$ cat src/rtl/nes_pkg.sv
// Shared NES system constants and the OAM DMA state encoding.
// Imported by every block that decodes CPU addresses or talks to the DMA engine.
package nes_pkg;

    localparam logic [15:0] DMA_TRIG_ADDR = 16'h4014;
    localparam logic [15:0] OAMDATA_ADDR  = 16'h2004;
    localparam logic [7:0]  DMA_LAST_IDX  = 8'hFF;

    typedef enum logic [2:0] {
        ST_IDLE  = 3'd0,
        ST_HALT  = 3'd1,
        ST_ALIGN = 3'd2,
        ST_READ  = 3'd3,
        ST_WRITE = 3'd4
    } dma_state_t;

    function automatic logic is_dma_trigger(input logic ce, input logic wr, input logic [15:0] addr);
        return ce & wr & (addr == DMA_TRIG_ADDR);
    endfunction

endpackage

$ cat src/rtl/oam_dma_if.sv
// CPU-side strobe inputs and DMA bus outputs of the OAM DMA engine.
// master = the DMA engine, slave = the CPU/system-bus side that feeds it.
interface oam_dma_if;
    import nes_pkg::*;

    logic        cpu_ce;
    logic        cpu_wr;
    logic [15:0] cpu_addr;
    logic [7:0]  cpu_wdata;
    logic [7:0]  bus_rdata;
    logic        cpu_halt;
    logic [15:0] dma_addr;
    logic        dma_rd;
    logic        dma_wr;
    logic [7:0]  dma_wdata;
    logic        busy;

    modport master (
        input  cpu_ce, cpu_wr, cpu_addr, cpu_wdata, bus_rdata,
        output cpu_halt, dma_addr, dma_rd, dma_wr, dma_wdata, busy
    );

    modport slave (
        output cpu_ce, cpu_wr, cpu_addr, cpu_wdata, bus_rdata,
        input  cpu_halt, dma_addr, dma_rd, dma_wr, dma_wdata, busy
    );

endinterface

$ cat src/rtl/oam_dma.sv
// OAM DMA: copies one 256-byte CPU page to OAMDATA, one byte per get/put CPU-cycle pair.
// Latency: 513 CPU cycles from HALT to IDLE, 514 when an ALIGN cycle is needed.
// Backpressure: none accepted; the CPU is held via cpu_halt while the engine owns the bus.
module oam_dma
    import nes_pkg::*;
(
    input  logic      m_clk,
    input  logic      rst,
    oam_dma_if.master port
);

    dma_state_t state_q, state_d;
    logic       parity_q, parity_d;
    logic [7:0] page_q, page_d;
    logic [7:0] idx_q, idx_d;
    logic [7:0] data_q, data_d;

    always_ff @(posedge m_clk) begin
        if (rst) begin
            state_q  <= ST_IDLE;
            parity_q <= 1'b0;
            page_q   <= 8'h00;
            idx_q    <= 8'h00;
            data_q   <= 8'h00;
        end else begin
            state_q  <= state_d;
            parity_q <= parity_d;
            page_q   <= page_d;
            idx_q    <= idx_d;
            data_q   <= data_d;
        end
    end

    // Every transition is gated by cpu_ce, so the engine advances exactly once per CPU cycle.
    always_comb begin
        state_d  = state_q;
        parity_d = parity_q ^ port.cpu_ce;
        page_d   = page_q;
        idx_d    = idx_q;
        data_d   = data_q;

        unique case (state_q)
            ST_IDLE: begin
                if (is_dma_trigger(port.cpu_ce, port.cpu_wr, port.cpu_addr)) begin
                    page_d  = port.cpu_wdata;
                    idx_d   = 8'h00;
                    state_d = ST_HALT;
                end
            end
            ST_HALT: begin
                // Reads must land on a get cycle; a put-phase HALT costs one extra cycle.
                if (port.cpu_ce) begin
                    state_d = parity_q ? ST_ALIGN : ST_READ;
                end
            end
            ST_ALIGN: begin
                if (port.cpu_ce) begin
                    state_d = ST_READ;
                end
            end
            ST_READ: begin
                if (port.cpu_ce) begin
                    data_d  = port.bus_rdata;
                    state_d = ST_WRITE;
                end
            end
            ST_WRITE: begin
                if (port.cpu_ce) begin
                    if (idx_q == DMA_LAST_IDX) begin
                        state_d = ST_IDLE;
                    end else begin
                        idx_d   = idx_q + 8'd1;
                        state_d = ST_READ;
                    end
                end
            end
            default: begin
                state_d = ST_IDLE;
            end
        endcase
    end

    always_comb begin
        port.cpu_halt  = (state_q != ST_IDLE);
        port.busy      = (state_q != ST_IDLE);
        port.dma_addr  = 16'h0000;
        port.dma_rd    = 1'b0;
        port.dma_wr    = 1'b0;
        port.dma_wdata = 8'h00;

        case (state_q)
            ST_READ: begin
                port.dma_addr = {page_q, idx_q};
                port.dma_rd   = 1'b1;
            end
            ST_WRITE: begin
                port.dma_addr  = OAMDATA_ADDR;
                port.dma_wr    = 1'b1;
                port.dma_wdata = data_q;
            end
            default: begin
                port.dma_addr = 16'h0000;
            end
        endcase
    end

endmodule

$ cat src/flat_wrapper.sv
// flat-port wrapper written by rule: the top's interface ports become plain ports
module oam_dma_flat import nes_pkg::*;
  (m_clk, rst, port_cpu_ce, port_cpu_wr, port_cpu_addr, port_cpu_wdata, port_bus_rdata, port_cpu_halt, port_dma_addr, port_dma_rd, port_dma_wr, port_dma_wdata, port_busy);
  oam_dma_if port_i ();
  input  logic m_clk;
  input  logic rst;
  input wire logic [$bits(port_i.cpu_ce)-1:0] port_cpu_ce;
  input wire logic [$bits(port_i.cpu_wr)-1:0] port_cpu_wr;
  input wire logic [$bits(port_i.cpu_addr)-1:0] port_cpu_addr;
  input wire logic [$bits(port_i.cpu_wdata)-1:0] port_cpu_wdata;
  input wire logic [$bits(port_i.bus_rdata)-1:0] port_bus_rdata;
  output wire logic [$bits(port_i.cpu_halt)-1:0] port_cpu_halt;
  output wire logic [$bits(port_i.dma_addr)-1:0] port_dma_addr;
  output wire logic [$bits(port_i.dma_rd)-1:0] port_dma_rd;
  output wire logic [$bits(port_i.dma_wr)-1:0] port_dma_wr;
  output wire logic [$bits(port_i.dma_wdata)-1:0] port_dma_wdata;
  output wire logic [$bits(port_i.busy)-1:0] port_busy;
  assign port_i.cpu_ce = port_cpu_ce;
  assign port_i.cpu_wr = port_cpu_wr;
  assign port_i.cpu_addr = port_cpu_addr;
  assign port_i.cpu_wdata = port_cpu_wdata;
  assign port_i.bus_rdata = port_bus_rdata;
  assign port_cpu_halt = port_i.cpu_halt;
  assign port_dma_addr = port_i.dma_addr;
  assign port_dma_rd = port_i.dma_rd;
  assign port_dma_wr = port_i.dma_wr;
  assign port_dma_wdata = port_i.dma_wdata;
  assign port_busy = port_i.busy;
  oam_dma u_core (.m_clk(m_clk), .rst(rst), .port(port_i));
endmodule
$ cat config.mk
export PLATFORM = ihp-sg13g2
export DESIGN_NAME = oam_dma_flat
export DESIGN_NICKNAME = d
export VERILOG_FILES = /design/src/rtl/nes_pkg.sv /design/src/rtl/oam_dma_if.sv /design/src/rtl/oam_dma.sv /design/src/flat_wrapper.sv
export SDC_FILE = /design/constraint.sdc
export NUM_CORES = 1
export LEC_CHECK = 0
export ABC_CLOCK_PERIOD_IN_PS = 1700
export BUFFER_PORTS_ARGS = -buffer_cell sg13g2_buf_4
export CAP_MARGIN = 20
export CORE_ASPECT_RATIO = 0.8
export CORE_MARGIN = 18
export CORE_UTILIZATION = 54
export CTS_CLUSTER_DIAMETER = 150
export DETAILED_ROUTE_END_ITERATION = 12
export GPL_TIMING_DRIVEN = 0
export PLACE_DENSITY = 0.86
export SLEW_MARGIN = 15
export SYNTH_ARGS = -nofsm -noshare
export SYNTH_HDL_FRONTEND = slang
export SYNTH_SLANG_ARGS = --single-unit
$ cat constraint.sdc
create_clock -name m_clk -period 1.7 [get_ports m_clk]
set_clock_uncertainty 0.1 [all_clocks]
set_input_delay 0.34 -clock m_clk [delete_from_list [all_inputs] [get_ports m_clk]]
set_output_delay 0.34 -clock m_clk [all_outputs]
set_load 0.02 [all_outputs]
; ---- Yosys cells after proc, flatten, opt, wreduce, memory -nomap -nowiden
; Index checks and enable logic that the tools add are counted.
[word_totals]
inputBits = 36
output_inout_bits = 28
elab_cells = 44
reg_bits = 28
[op_classes]
eq_ne = 12
reduce_logical = 7
muxes = 16
add_sub_neg = 1
n_bitwise = 3
[op_table]
columns = operator, n
row1 = 8-bit 2-to-1 mux, 4
row2 = 16-bit case mux with 2 select lines, 1
row3 = 16-bit by 15-bit == test with 1-bit output (second input constant), 1
row4 = 8-bit case mux with 2 select lines, 1
row5 = 3-bit 2-to-1 mux, 5
row6 = 3-bit case mux with 5 select lines, 1
row7 = 2-bit != test (second input constant), 5
row8 = 8-bit by 1-bit adder with 8-bit output (second input constant), 1
row9 = 8-bit == test (second input constant), 1
row10 = 3-bit by 2-bit == test with 1-bit output (second input constant), 2
row11 = 5-bit AND reduction, 1
row12 = 2-bit AND reduction, 2
row13 = 4-bit AND reduction, 1
row14 = 3-bit by 1-bit == test with 1-bit output (second input constant), 1
row15 = 3-bit == test (second input constant), 1
row16 = 3-bit logical NOT, 1
row17 = 1-bit 2-to-1 mux, 3
row18 = 3-bit nonzero test, 1
row19 = 1-bit AND, 2
row20 = 2-bit 2-to-1 mux, 1
row21 = 2-bit by 1-bit != test with 1-bit output (second input constant), 1
row22 = 2-bit nonzero test, 1
row23 = 1-bit XOR, 1

; ---- Longest topological paths before layout
; Gate-level depths: netlist of run 1.
[depth]
ltp_word = 4
ltp_mapped = 7
depth_no_buf = 6

; ---- Least setup slack after synthesis of run 1
; OpenSTA, ideal clock, no wires.
[synth_timing]
kind = register -> output
startpoint = register u_core.state_q[1]
endpoint = output port_dma_wdata[0]
n_path_buf = 1
path_stages_with_launch = 6
path_slack_ps = 380
arrival_time_ps = 880
t_required_ps = 1260
path_cell_list = dfrbpq_1 -> nor2_2 -> nand2_1 -> inv_1 -> buf_1 -> and2_1
[synth_via]
elab_chain_cells = 2
[synth_rtl]
columns = item, line_no
row1 = start: declaration, oam_dma.sv:12  ; dma_state_t state_q, state_d;
row2 = start signal: assignment, oam_dma.sv:26  ; state_q <= state_d;
row3 = 3-bit == test, oam_dma.sv:91  ; case (state_q)
row4 = 8-bit 2-to-1 mux, oam_dma.sv:91
row5 = end: declaration, flat_wrapper.sv:16  ; output wire logic [$bits(port_i.dma_wdata)-1:0] port_dma_wdata;
; No other way between the ends.

; ---- Worst setup path in the final report of run 1
[layout_timing]
startpoint = register u_core.state_q[1]
endpoint = output port_dma_addr[9]
[layout_via]
elab_chain_cells = 2
elab_cells_between_ends = 3
cone_classes = 2 x eq/ne / 1 x mux
[layout_rtl]
columns = item, line_no
row1 = 3-bit == test / 3-bit by 2-bit == test with 1-bit output (equally long branches), oam_dma.sv:91
row2 = 16-bit case mux with 2 select lines *, oam_dma.sv:91
row3 = end: declaration, flat_wrapper.sv:13  ; output wire logic [$bits(port_i.dma_addr)-1:0] port_dma_addr;
; Mark *: on every way between the ends. The rest lies on a longest branch, timed or not.

==> results of run 1 <==
-- worst paths after layout --
| path | startpoint | end | slack, ns |
|---|---|---|---|
| max | u_core.state_q[1]$_SDFFE_PP0P_ | port_dma_addr[9] | 0.10 |
| min | u_core.data_q[4]$_SDFFE_PP0P_ | u_core.data_q[4]$_SDFFE_PP0P_ | 0.20 |
| max reg2reg | u_core.state_q[1]$_SDFFE_PP0P_ | u_core.idx_q[2]$_SDFFE_PP0P_ | 0.19 |
| min reg2reg | u_core.data_q[4]$_SDFFE_PP0P_ | u_core.data_q[4]$_SDFFE_PP0P_ | 0.20 |
-- flip-flops by register name (all words and copies together) (netlist names) --
register / cells
u_core.data_q: 8
u_core.idx_q: 8
u_core.page_q: 8
u_core.state_q: 3
u_core.parity_q: 1
-- cell usage after synthesis --
| cell type | count | area (sq um) |
|---|---|---|
| and2_1 | 20 | 181 |
| nor4_2 | 2 | 43.5 |
| nand3b_1 | 2 | 25.4 |
| a21o_1 | 3 | 38.1 |
| a221oi_1 | 3 | 43.5 |
| nor3_1 | 6 | 54.4 |
| o21ai_1 | 10 | 90.7 |
| and3_1 | 2 | 25.4 |
| nand4_1 | 3 | 32.7 |
| nor2_2 | 1 | 10.9 |
| inv_1 | 8 | 43.5 |
| xnor2_1 | 2 | 29.0 |
| nand2_1 | 34 | 247 |
| or2_1 | 2 | 18.1 |
| buf_1 | 7 | 50.8 |
| nor2b_1 | 5 | 45.4 |
| nand3_1 | 2 | 18.1 |
| dfrbpq_1 | 28 | 1370 |
| buf_8 | 1 | 23.6 |
| or3_1 | 3 | 38.1 |
| buf_2 | 3 | 27.2 |
| nor2_1 | 8 | 58.1 |
| a21oi_1 | 23 | 209 |
| nand2b_1 | 12 | 109 |
| tiehi | 1 | 7.26 |
| or4_1 | 1 | 14.5 |
| and4_1 | 1 | 14.5 |
-- final cells by class --
cell class	count	area [sq um]
Clock buffer	5	72.6
Multi-Input combinational cell	145	1360
Fill cell	223	1070
Buffer	10	94.3
Inverter	8	45.4
Tie cell	28	203
Sequential cell	28	1380
Timing Repair Buffer	75	998
-- repair_timing --
item | in CTS | in global routing
endpoints found under the setup margin | 18 | 15
setup buffers | 0 | 4
hold buffers | 0 | 0
pin swaps | 0 | 1
gates resized for setup | 8 | 2
-- where the power goes --
| part | switching, uW | internal [uW] | total (uW) |
|---|---|---|---|
| Combinational | 26.3 | 45.7 | 72.1 |
| Sequential | 1.27 | 890 | 892 |
| Clock | 131 | 109 | 240 |
-- worst reg2reg max path, stage by stage, from the launching register on --
cell and delay (ns):
dfrbpq_1 0.23, nor2_2 0.13, nand2b_1 0.13, nor4_2 0.27, buf_2 0.16, buf_1 0.17, o21ai_1 0.10, a21o_1 0.11
-- per-stage QoR --
step	hold slack (ns)	setup WS, ns	std cells	TNS, ns	util, %
final	0.201	0.101	299	0	79.5
after global routing	0.195	-0.00783	299	-0.0131	79.5
after CTS	0.204	0.00683	296	0	79.0
after detailed placement	0.192	-0.0271	291	-0.171	77.2
after global placement	0.186	0.181	281	0	75.8
after floorplan	0.173	0.380	220	0	-
-- per-layer routing --
metal	GRT usage, %	share of wire [%]
Metal4	0	2.3
Metal5	0	0.68
Metal3	11.5	42
Metal2	20.3	55
-- logic make-up after synthesis --
logic type                Yosys count  share of synthesized area, %
AOI/OAI and AO/OA                  39                          13.3
and+or+nand+nor                   104                          32.6
buffers and inverters              19                          5.06
other                               1                         0.253
DFF                                28                          47.8
xor gates and xnor gates            2                          1.01
==> results_dict.tcl, run 1 <==
set metrics [dict create \
    antenna_left 0 \
    holdPathStages 2 \
    taps 0 \
    metal4_wirelength_um 146 \
    dieWidth_um 118 \
    drc 0 \
    overflow 0 \
    placed_cell_area_sq_um 4020 \
    vias 1544 \
    netlist_area_sq_um 2870 \
    min_period_ns 1.60 \
    peakVddDrop_mv 2.74 \
    htreeDepth 2 \
    vias_per_cell 5.16 \
    drt-wirelength-per-cell_um 21.5 \
    synth.avg_cell_area_sq_um 14.9 \
    cts_tree "done" \
    wl_um 6430 \
    drt_iter0_drc 163 \
    yosys_register_bits 28 \
    numCtsBuffers 5 \
    p_leak_uw 0.0965 \
    max_freq_ghz 0.625 \
    grt_pass1_vias 1594 \
    cpPeakStageDelay_ns 0.24 \
    wl_metal2_um 3560 \
    synthCells 193 \
    min_period_over_period_pct 94.1 \
    die_h_um 101 \
    area_growth_pct 44.4 \
    crit_chain "nand2_2 > nor2_2 > buf_1 > buf_2 > and2_1 > buf_4" \
    seq_area_frac_synth_pct 47.8 \
    status "completed" \
    final_common_cell "buf_4" \
    final_cell_mix "buf_4 (67), nand2_1 (32), tiehi (28), dfrbpq_1 (26), a21oi_1 (23)" \
    hold_path_class "reg -> reg" \
    yosysUniqueCellTypes 27 \
    critPathRequiredTime_ns 1.26 \
    portBuffers 61 \
    clk_pin_slew_ns 0.05 \
    worstMarginPinSlew_ns 0.241 \
    antenna_cells 0 \
    globalRouteTotalUtil_pct 7.66 \
    worstSkewPairLatency_ns 0.19 \
    die_area_sq_um 11900 \
    setup.worst_path.start_class "flop" \
    finalInstanceArea_sq_um 4150 \
    setup_viol 0 \
    grt_pass1_wl_um 10300 \
    critPathSlowestCell "dfrbpq_1" \
    path_class "reg -> out" \
    final-hold-violation-count 0 \
    gp_congestion 0.510 \
    fin_nets 337 \
    critical-path-top-delay-family "simple AND/OR/NAND/NOR gates" \
    dpl.hpwl_um 5250 \
    critPathArrivalTime_ns 1.16 \
    floorplan.initialDensity_pct 55.1 \
    numClockSinks 28 \
    slew_violations 0 \
    cp.depth 6 \
    cts_buffer_depth 2 \
    synth_warnings 1 \
    clockRootBuffer "buf_4" \
    drv_fanout 0 \
    crit_fanout 8 \
    coreArea_sq_um 5210 \
    wl_metal3_um 2680 \
    path_buf_inv 3 \
    antenna_found_initial 0 \
    pin_count 64 \
    drv_cap 0 \
    grt_max_degree 9 \
    p_total_uw 1200 \
    reg2reg_depth 7 \
    slew_headroom_pct 90.4 \
    final_layout_size_suffix_gt1_share_pct 27.4 \
    crit_path_end_kind "output port" \
    firstDrtPassIters 4 \
    power.density_nw_per_um2 290 \
    core.rowCount 17 \
]
Note: power is estimated with default switching activity, not from simulation.
==> run 2, diff against run 1 <==
Settings changed: ABC_CLOCK_PERIOD_IN_PS 1700 to 1500, CORE_UTILIZATION 54 to 51, PLACE_DENSITY 0.86 to 0.82, TNS_END_PERCENT set to 5.
Clock period 1.7 ns to 1.5 ns, I/O delays scaled along.
==> run 2 against run 1 <==
Against the previous run: combinational power up 13%; sequential cell count unchanged; via count down 0.13%; hold slack worse by 0.033 ns; largest power group unchanged; sequential power up 13%; cell area up 0.96%; critical endpoint unchanged; core utilization down 1.5 points; highest routed layer unchanged; total power up 13%.
==> results_dict.tcl, run 2 (same netlist as run 1, synthesis figures left out) <==
set metrics [dict create \
    status "completed" \
    worstMarginPinSlew_ns 0.231 \
    critPathRequiredTime_ns 1.10 \
    final_common_cell "buf_4" \
    power.density_nw_per_um2 326 \
    hold_path_class "in -> reg" \
    slew_violations 0 \
    drv_cap 0 \
    numCtsBuffers 5 \
    grt_pass1_vias 1609 \
    drv_fanout 0 \
    drc 0 \
    crit_path_end_kind "output port" \
    p_sw_uw 179 \
    final-hold-violation-count 0 \
    finalWorstSetupSlack_ns 0.0718 \
    drt_iter0_drc 62 \
    vias 1542 \
    power.share.clock_pct 19.9 \
    portBuffers 61 \
    grt_max_degree 9 \
    peakVddDrop_mv 2.64 \
    pin_count 64 \
    max_freq_ghz 0.700 \
    final_layout_size_suffix_gt1_share_pct 28.8 \
    htreeDepth 2 \
    antenna_left 0 \
    globalRouteTotalUtil_pct 7.16 \
    setup.worst_path.start_class "flop" \
    reg_top3 "u_core.data_q (8), u_core.idx_q (8), u_core.page_q (8)" \
    antenna_found_initial 0 \
    power_frac_seq_pct 74.1 \
    core.rowCount 17 \
    cts_tree "done" \
    slew_headroom_pct 90.8 \
    internal_power_uw 1180 \
    taps 0 \
    grt_pass1_wl_um 9990 \
    clockRootBuffer "buf_4" \
    crit_fanout 8 \
    gp_congestion 0.503 \
    worst_hold_slack_ns 0.167 \
    coreArea_sq_um 5370 \
    cts_buffer_depth 2 \
    p_leak_uw 0.102 \
    swShare_pct 13.1 \
    fill_cells 245 \
    numClockSinks 28 \
    worstSkewPairLatency_ns 0.20 \
    die_h_um 103 \
    die_area_sq_um 12400 \
    clk_pin_slew_ns 0.05 \
    path_class "reg -> out" \
    fin_nets 337 \
    dieWidth_um 120 \
    overflow 0 \
    wl_um 6220 \
    hold_buffers 0 \
    min_period_over_period_pct 95.2 \
    dpl.hpwl_um 5140 \
    drt-wirelength-per-cell_um 20.8 \
    min_period_ns 1.43 \
    setup_viol 0 \
    finalSetupTns_ns 0 \
    firstDrtPassIters 4 \
    critPathArrivalTime_ns 1.03 \
    antenna_cells 0 \
    area_growth_pct 45.8 \
    floorplan.initialDensity_pct 53.5 \
    vias_per_cell 5.16 \
    final_cell_mix "buf_4 (67), nand2_1 (32), tiehi (28), dfrbpq_1 (25), a21oi_1 (23)" \
    comb_power_share_pct 6.0 \
    dpl_worst_slack_ns -0.188 \
]
==> run 2: changes by cell type in the layout (fill, tap and decap cells not counted) <==
cell / before / now
buf_1: 17 / 14
buf_8: 1 / 3
buf_2: 5 / 6
dfrbpq_1: 26 / 25
dfrbpq_2: 2 / 3
inv_2: 1 / 0
inv_4: 0 / 1
==> run 2: power by group through the flow <==
| stage | clock (uW) | combinational, uW | sequential (uW) |
|---|---|---|---|
| floorplan | 0 | 25.7 | 1020 |
| global placement | 0 | 76.2 | 1020 |
| detailed placement | 0 | 80.2 | 1020 |
| CTS | 278 | 80.4 | 1010 |
| global route | 304 | 88.9 | 1010 |
| finish | 272 | 81.4 | 1010 |
==> run 2: area by class of cell <==
| cell class | count | area, sq um | area share [%] |
|---|---|---|---|
| timing repair buffer | 75 | 1030 | 24.7 |
| buffer | 10 | 94.3 | 2.25 |
| clock buffer | 5 | 72.6 | 1.73 |
| tie | 28 | 203 | 4.85 |
| multi-input combinational | 145 | 1360 | 32.4 |
| sequential | 28 | 1380 | 32.9 |
| inverter | 8 | 49.0 | 1.17 |
==> run 2: timing repair <==
action                     4_1_cts  5_1_grt
pin swaps                        1        2
resized for setup               11        8
setup buffers                    2        2
setup endpoints to repair       21       24
==> run 2: worst paths after layout <==
kind,startpoint,to,slack [ns],cells past startpoint
max,u_core.state_q[1]$_SDFFE_PP0P_,port_dma_addr[9],0.07,6
min reg2reg,u_core.data_q[4]$_SDFFE_PP0P_,u_core.data_q[4]$_SDFFE_PP0P_,0.20,2
min,port_cpu_wdata[3],u_core.page_q[3]$_SDFFE_PP0P_,0.17,3
max reg2reg,u_core.state_q[1]$_SDFFE_PP0P_,u_core.idx_q[2]$_SDFFE_PP0P_,0.17,7
==> run 2: per-stage QoR <==
stage                     cell area [sq um]  power [uW]  util [%]  instances
after floorplan                        3070        1050         -        220
after global placement                 3950        1100      73.6        281
after detailed placement               4020        1100      75.0        291
after CTS                              4140        1370      77.1        297
after global routing                   4190        1400      78.0        299
final                                  4190        1360      78.0        299
==> run 2: worst max-delay path, stage by stage (launching register included) <==
cell and delay (ns):
dfrbpq_2 0.22, nand2_2 0.09, nor2_2 0.09, buf_1 0.11
buf_4 0.13, and2_1 0.10, buf_4 0.10
==> run 2: routing by layer <==
layer,GRT usage (%),part of all wire [%],up-vias,wire [um]
Metal3,12.0,45,41,2810
Metal2,17.2,51,651,3190
Metal5,0,0.16,-,10
Metal4,0,3.3,2,208
Metal1,-,-,848,-
==> run 3, diff against run 2 <==
Settings changed: ABC_AREA set to 1, PLACE_DENSITY 0.82 to 0.91.
==> run 3 against run 2 <==
Against the previous run: total power is 55% higher; fmax fell by 1.5%; via count grew 12%; critical endpoint is now u_core.idx_q[4]$_SDFFE_PP0P_.
==> results_dict.tcl, run 3 <==
set metrics [dict create \
    grt_pass1_vias 1690 \
    final_cell_count_no_fill 340 \
    synthCells 227 \
    power.density_nw_per_um2 484 \
    htreeDepth 2 \
    reg_top3 "u_core.data_q (8), u_core.idx_q (8), u_core.page_q (8)" \
    firstDrtPassIters 4 \
    dpl.hpwl_um 5600 \
    power.share.clock_pct 13.0 \
    clk_pin_slew_ns 0.05 \
    finalSetupTns_ns 0 \
    dp.cells 324 \
    setup.worst_path.start_class "flop" \
    seq_area_frac_synth_pct 46.7 \
    critPathArrivalTime_ns 1.44 \
    slew_headroom_pct 91.6 \
    min_period_ns 1.45 \
    setup_viol 0 \
    wl_um 7060 \
    grt_max_degree 9 \
    hold_path_class "in -> reg" \
    yosys_register_bits 28 \
    internal_power_uw 1540 \
    yosysUniqueCellTypes 19 \
    slew_violations 0 \
    vias 1730 \
    critPathRequiredTime_ns 1.49 \
    final-hold-violation-count 0 \
    final_cell_mix "buf_4 (69), inv_1 (33), nand2_1 (29), tiehi (28), nor2_1 (26)" \
    critical-path-top-delay-family "simple AND/OR/NAND/NOR gates" \
    startpoint "u_core.idx_q[1]$_SDFFE_PP0P_" \
    yosysTopAreaCell "dfrbpq_1" \
    die_h_um 104 \
    dieWidth_um 121 \
    hold_start "rst" \
    globalRouteTotalUtil_pct 7.75 \
    reg2reg_depth 9 \
    finalInstanceArea_sq_um 4370 \
    coreArea_sq_um 5430 \
    synth.avg_cell_area_sq_um 12.9 \
    gp_congestion 0.520 \
    numCtsBuffers 5 \
    crit_fanout 4 \
    max_freq_ghz 0.690 \
    worstSkewPairLatency_ns 0.20 \
    antenna_cells 0 \
    path_class "reg -> reg" \
    drv_cap 0 \
    worstSetupEndpoint "u_core.idx_q[4]$_SDFFE_PP0P_" \
    floorplan.initialDensity_pct 54.1 \
    pin_count 64 \
    core.rowCount 17 \
    status "completed" \
    path_buf_inv 2 \
    vias_per_cell 5.09 \
    portBuffers 63 \
    drv_fanout 0 \
    area_growth_pct 48.8 \
    crit_path_end_kind "flop" \
    p_sw_uw 572 \
    drt-wirelength-per-cell_um 20.8 \
    antenna_found_initial 0 \
    yosys-top-cells-count "inv_1 (36), nor2_1 (34), nand2_1 (32), dfrbpq_1 (28), o21ai_1 (20)" \
    p_total_uw 2110 \
    synth_top_area_share_pct 46.7 \
    clockRootBuffer "buf_4" \
    synth_warnings 1 \
    final_common_cell "buf_4" \
    p_leak_uw 0.0994 \
    taps 0 \
    fin_nets 378 \
    antenna_left 0 \
    peakVddDrop_mv 4.54 \
    grt_pass1_wl_um 11000 \
    regToRegSetupSlack_ns 0.05 \
    fin_util_pct 80.5 \
    yosysMostFrequentCell "inv_1" \
    cts_buffer_depth 2 \
    drc 0 \
    netlist_area_sq_um 2940 \
    critPathSlowestCell "dfrbpq_1" \
    worstReg2RegEnd "u_core.idx_q[4]$_SDFFE_PP0P_" \
    min_period_over_period_pct 96.7 \
    die_area_sq_um 12600 \
    worstMarginPinSlew_ns 0.210 \
    cp.depth 9 \
    numClockSinks 28 \
    r2r-start "u_core.idx_q[1]$_SDFFE_PP0P_" \
    power_frac_seq_pct 54.8 \
    placed_cell_area_sq_um 4100 \
    cts_tree "done" \
    drt_iter0_drc 97 \
    synth_area_leaders "dfrbpq_1 (47%), nor2_1 (8.4%), nand2_1 (7.9%)" \
    swShare_pct 27.1 \
    grt_setup_unrepaired "true" \
    cpPeakStageDelay_ns 0.20 \
    ys.flop_type "dfrbpq_1" \
    crit_chain "nand3_1 > nor2_2 > nand4_1 > buf_2 > nor3_2 > buf_1 > nor3_1 > nor2b_1 > nor2_1" \
    comb_power_share_pct 32.3 \
    final_layout_size_suffix_gt1_share_pct 28.8 \
    hold_buffers 0 \
    overflow 0 \
]
-- run 3: changes by cell type in the layout (fill, tap and decap cells not counted), sizes merged, moves of 5 or more --
cell    before  now
and2        20    0
a21oi       23   18
o21ai       10   20
inv          8   37
nand3        2   16
nand2b      12    1
nor2b        5   18
nor2         9   37
-- run 3: how the worst min path moves through the flow --
stage,endpoint,slack (ns),depth (start not counted)
4_1_cts,u_core.state_q[2]$_SDFFE_PP0P_,0.14,2
3_5_place_dp,u_core.data_q[5]$_SDFFE_PP0P_,0.18,2
2_1_floorplan,u_core.data_q[3]$_SDFFE_PP0P_,0.17,2
6_report,u_core.state_q[2]$_SDFFE_PP0P_,0.14,2
3_3_place_gp,u_core.data_q[3]$_SDFFE_PP0P_,0.18,2
5_1_grt,u_core.state_q[2]$_SDFFE_PP0P_,0.13,2
-- run 3: power groups by stage --
| stage | registers [uW] | logic, uW | clock network [uW] |
|---|---|---|---|
| 3_3_place_gp | 1160 | 573 | 0 |
| 3_5_place_dp | 1160 | 593 | 0 |
| 5_1_grt | 1160 | 765 | 307 |
| 4_1_cts | 1160 | 616 | 281 |
| 2_1_floorplan | 1160 | 396 | 0 |
| 6_report | 1160 | 682 | 274 |
-- run 3: layout make-up --
| cell class | instances | area [sq um] |
|---|---|---|
| multi-input combinational | 154 | 1340 |
| tie | 28 | 203 |
| timing repair buffer | 82 | 1100 |
| sequential | 28 | 1380 |
| buffer | 6 | 52.6 |
| inverter | 37 | 220 |
| fill | 231 | 1060 |
| clock buffer | 5 | 72.6 |
-- run 3: cell families (layout without fill, tap and decap cells) --
| group | count (synthesis) | after routing | share of synthesized area (%) |
|---|---|---|---|
| flip-flops | 28 | 28 | 46.7 |
| AND/OR/NAND/NOR | 115 | 115 | 32.1 |
| other | 1 | 28 | 0.247 |
| buffers and inverters | 44 | 130 | 8.83 |
| AO/OA/AOI/OAI | 39 | 39 | 12.2 |
-- run 3: worst register-to-register path, delay by kind of cell (launching register included) --
| family | cells | stage delay [ns] |
|---|---|---|
| AND/OR/NAND/NOR | 7 | 0.81 |
| buffers and inverters | 2 | 0.25 |
| flip-flops | 1 | 0.20 |
-- run 3: stage by stage --
stage               setup WS (ns)  hold WS [ns]
floorplan                  0.0842         0.169
global placement          -0.0823         0.181
detailed placement         -0.210         0.184
CTS                       0.00528         0.136
global route              -0.0677         0.134
finish                     0.0499         0.140
-- run 3: per-layer routing --
| metal | up-vias | wire length [um] | GRT usage (%) |
|---|---|---|---|
| Metal2 | 732 | 3690 | 19.9 |
| Metal3 | 62 | 2990 | 11.8 |
| Metal5 | - | 0 | 0 |
| Metal1 | 936 | - | - |
| Metal4 | 0 | 375 | 0.186 |
-- run 3: timing repair --
action	4_1_cts	5_1_grt
resized for setup	16	15
cloned	0	0
pin swaps	2	7
setup buffers	2	10
setup endpoints to repair	20	27
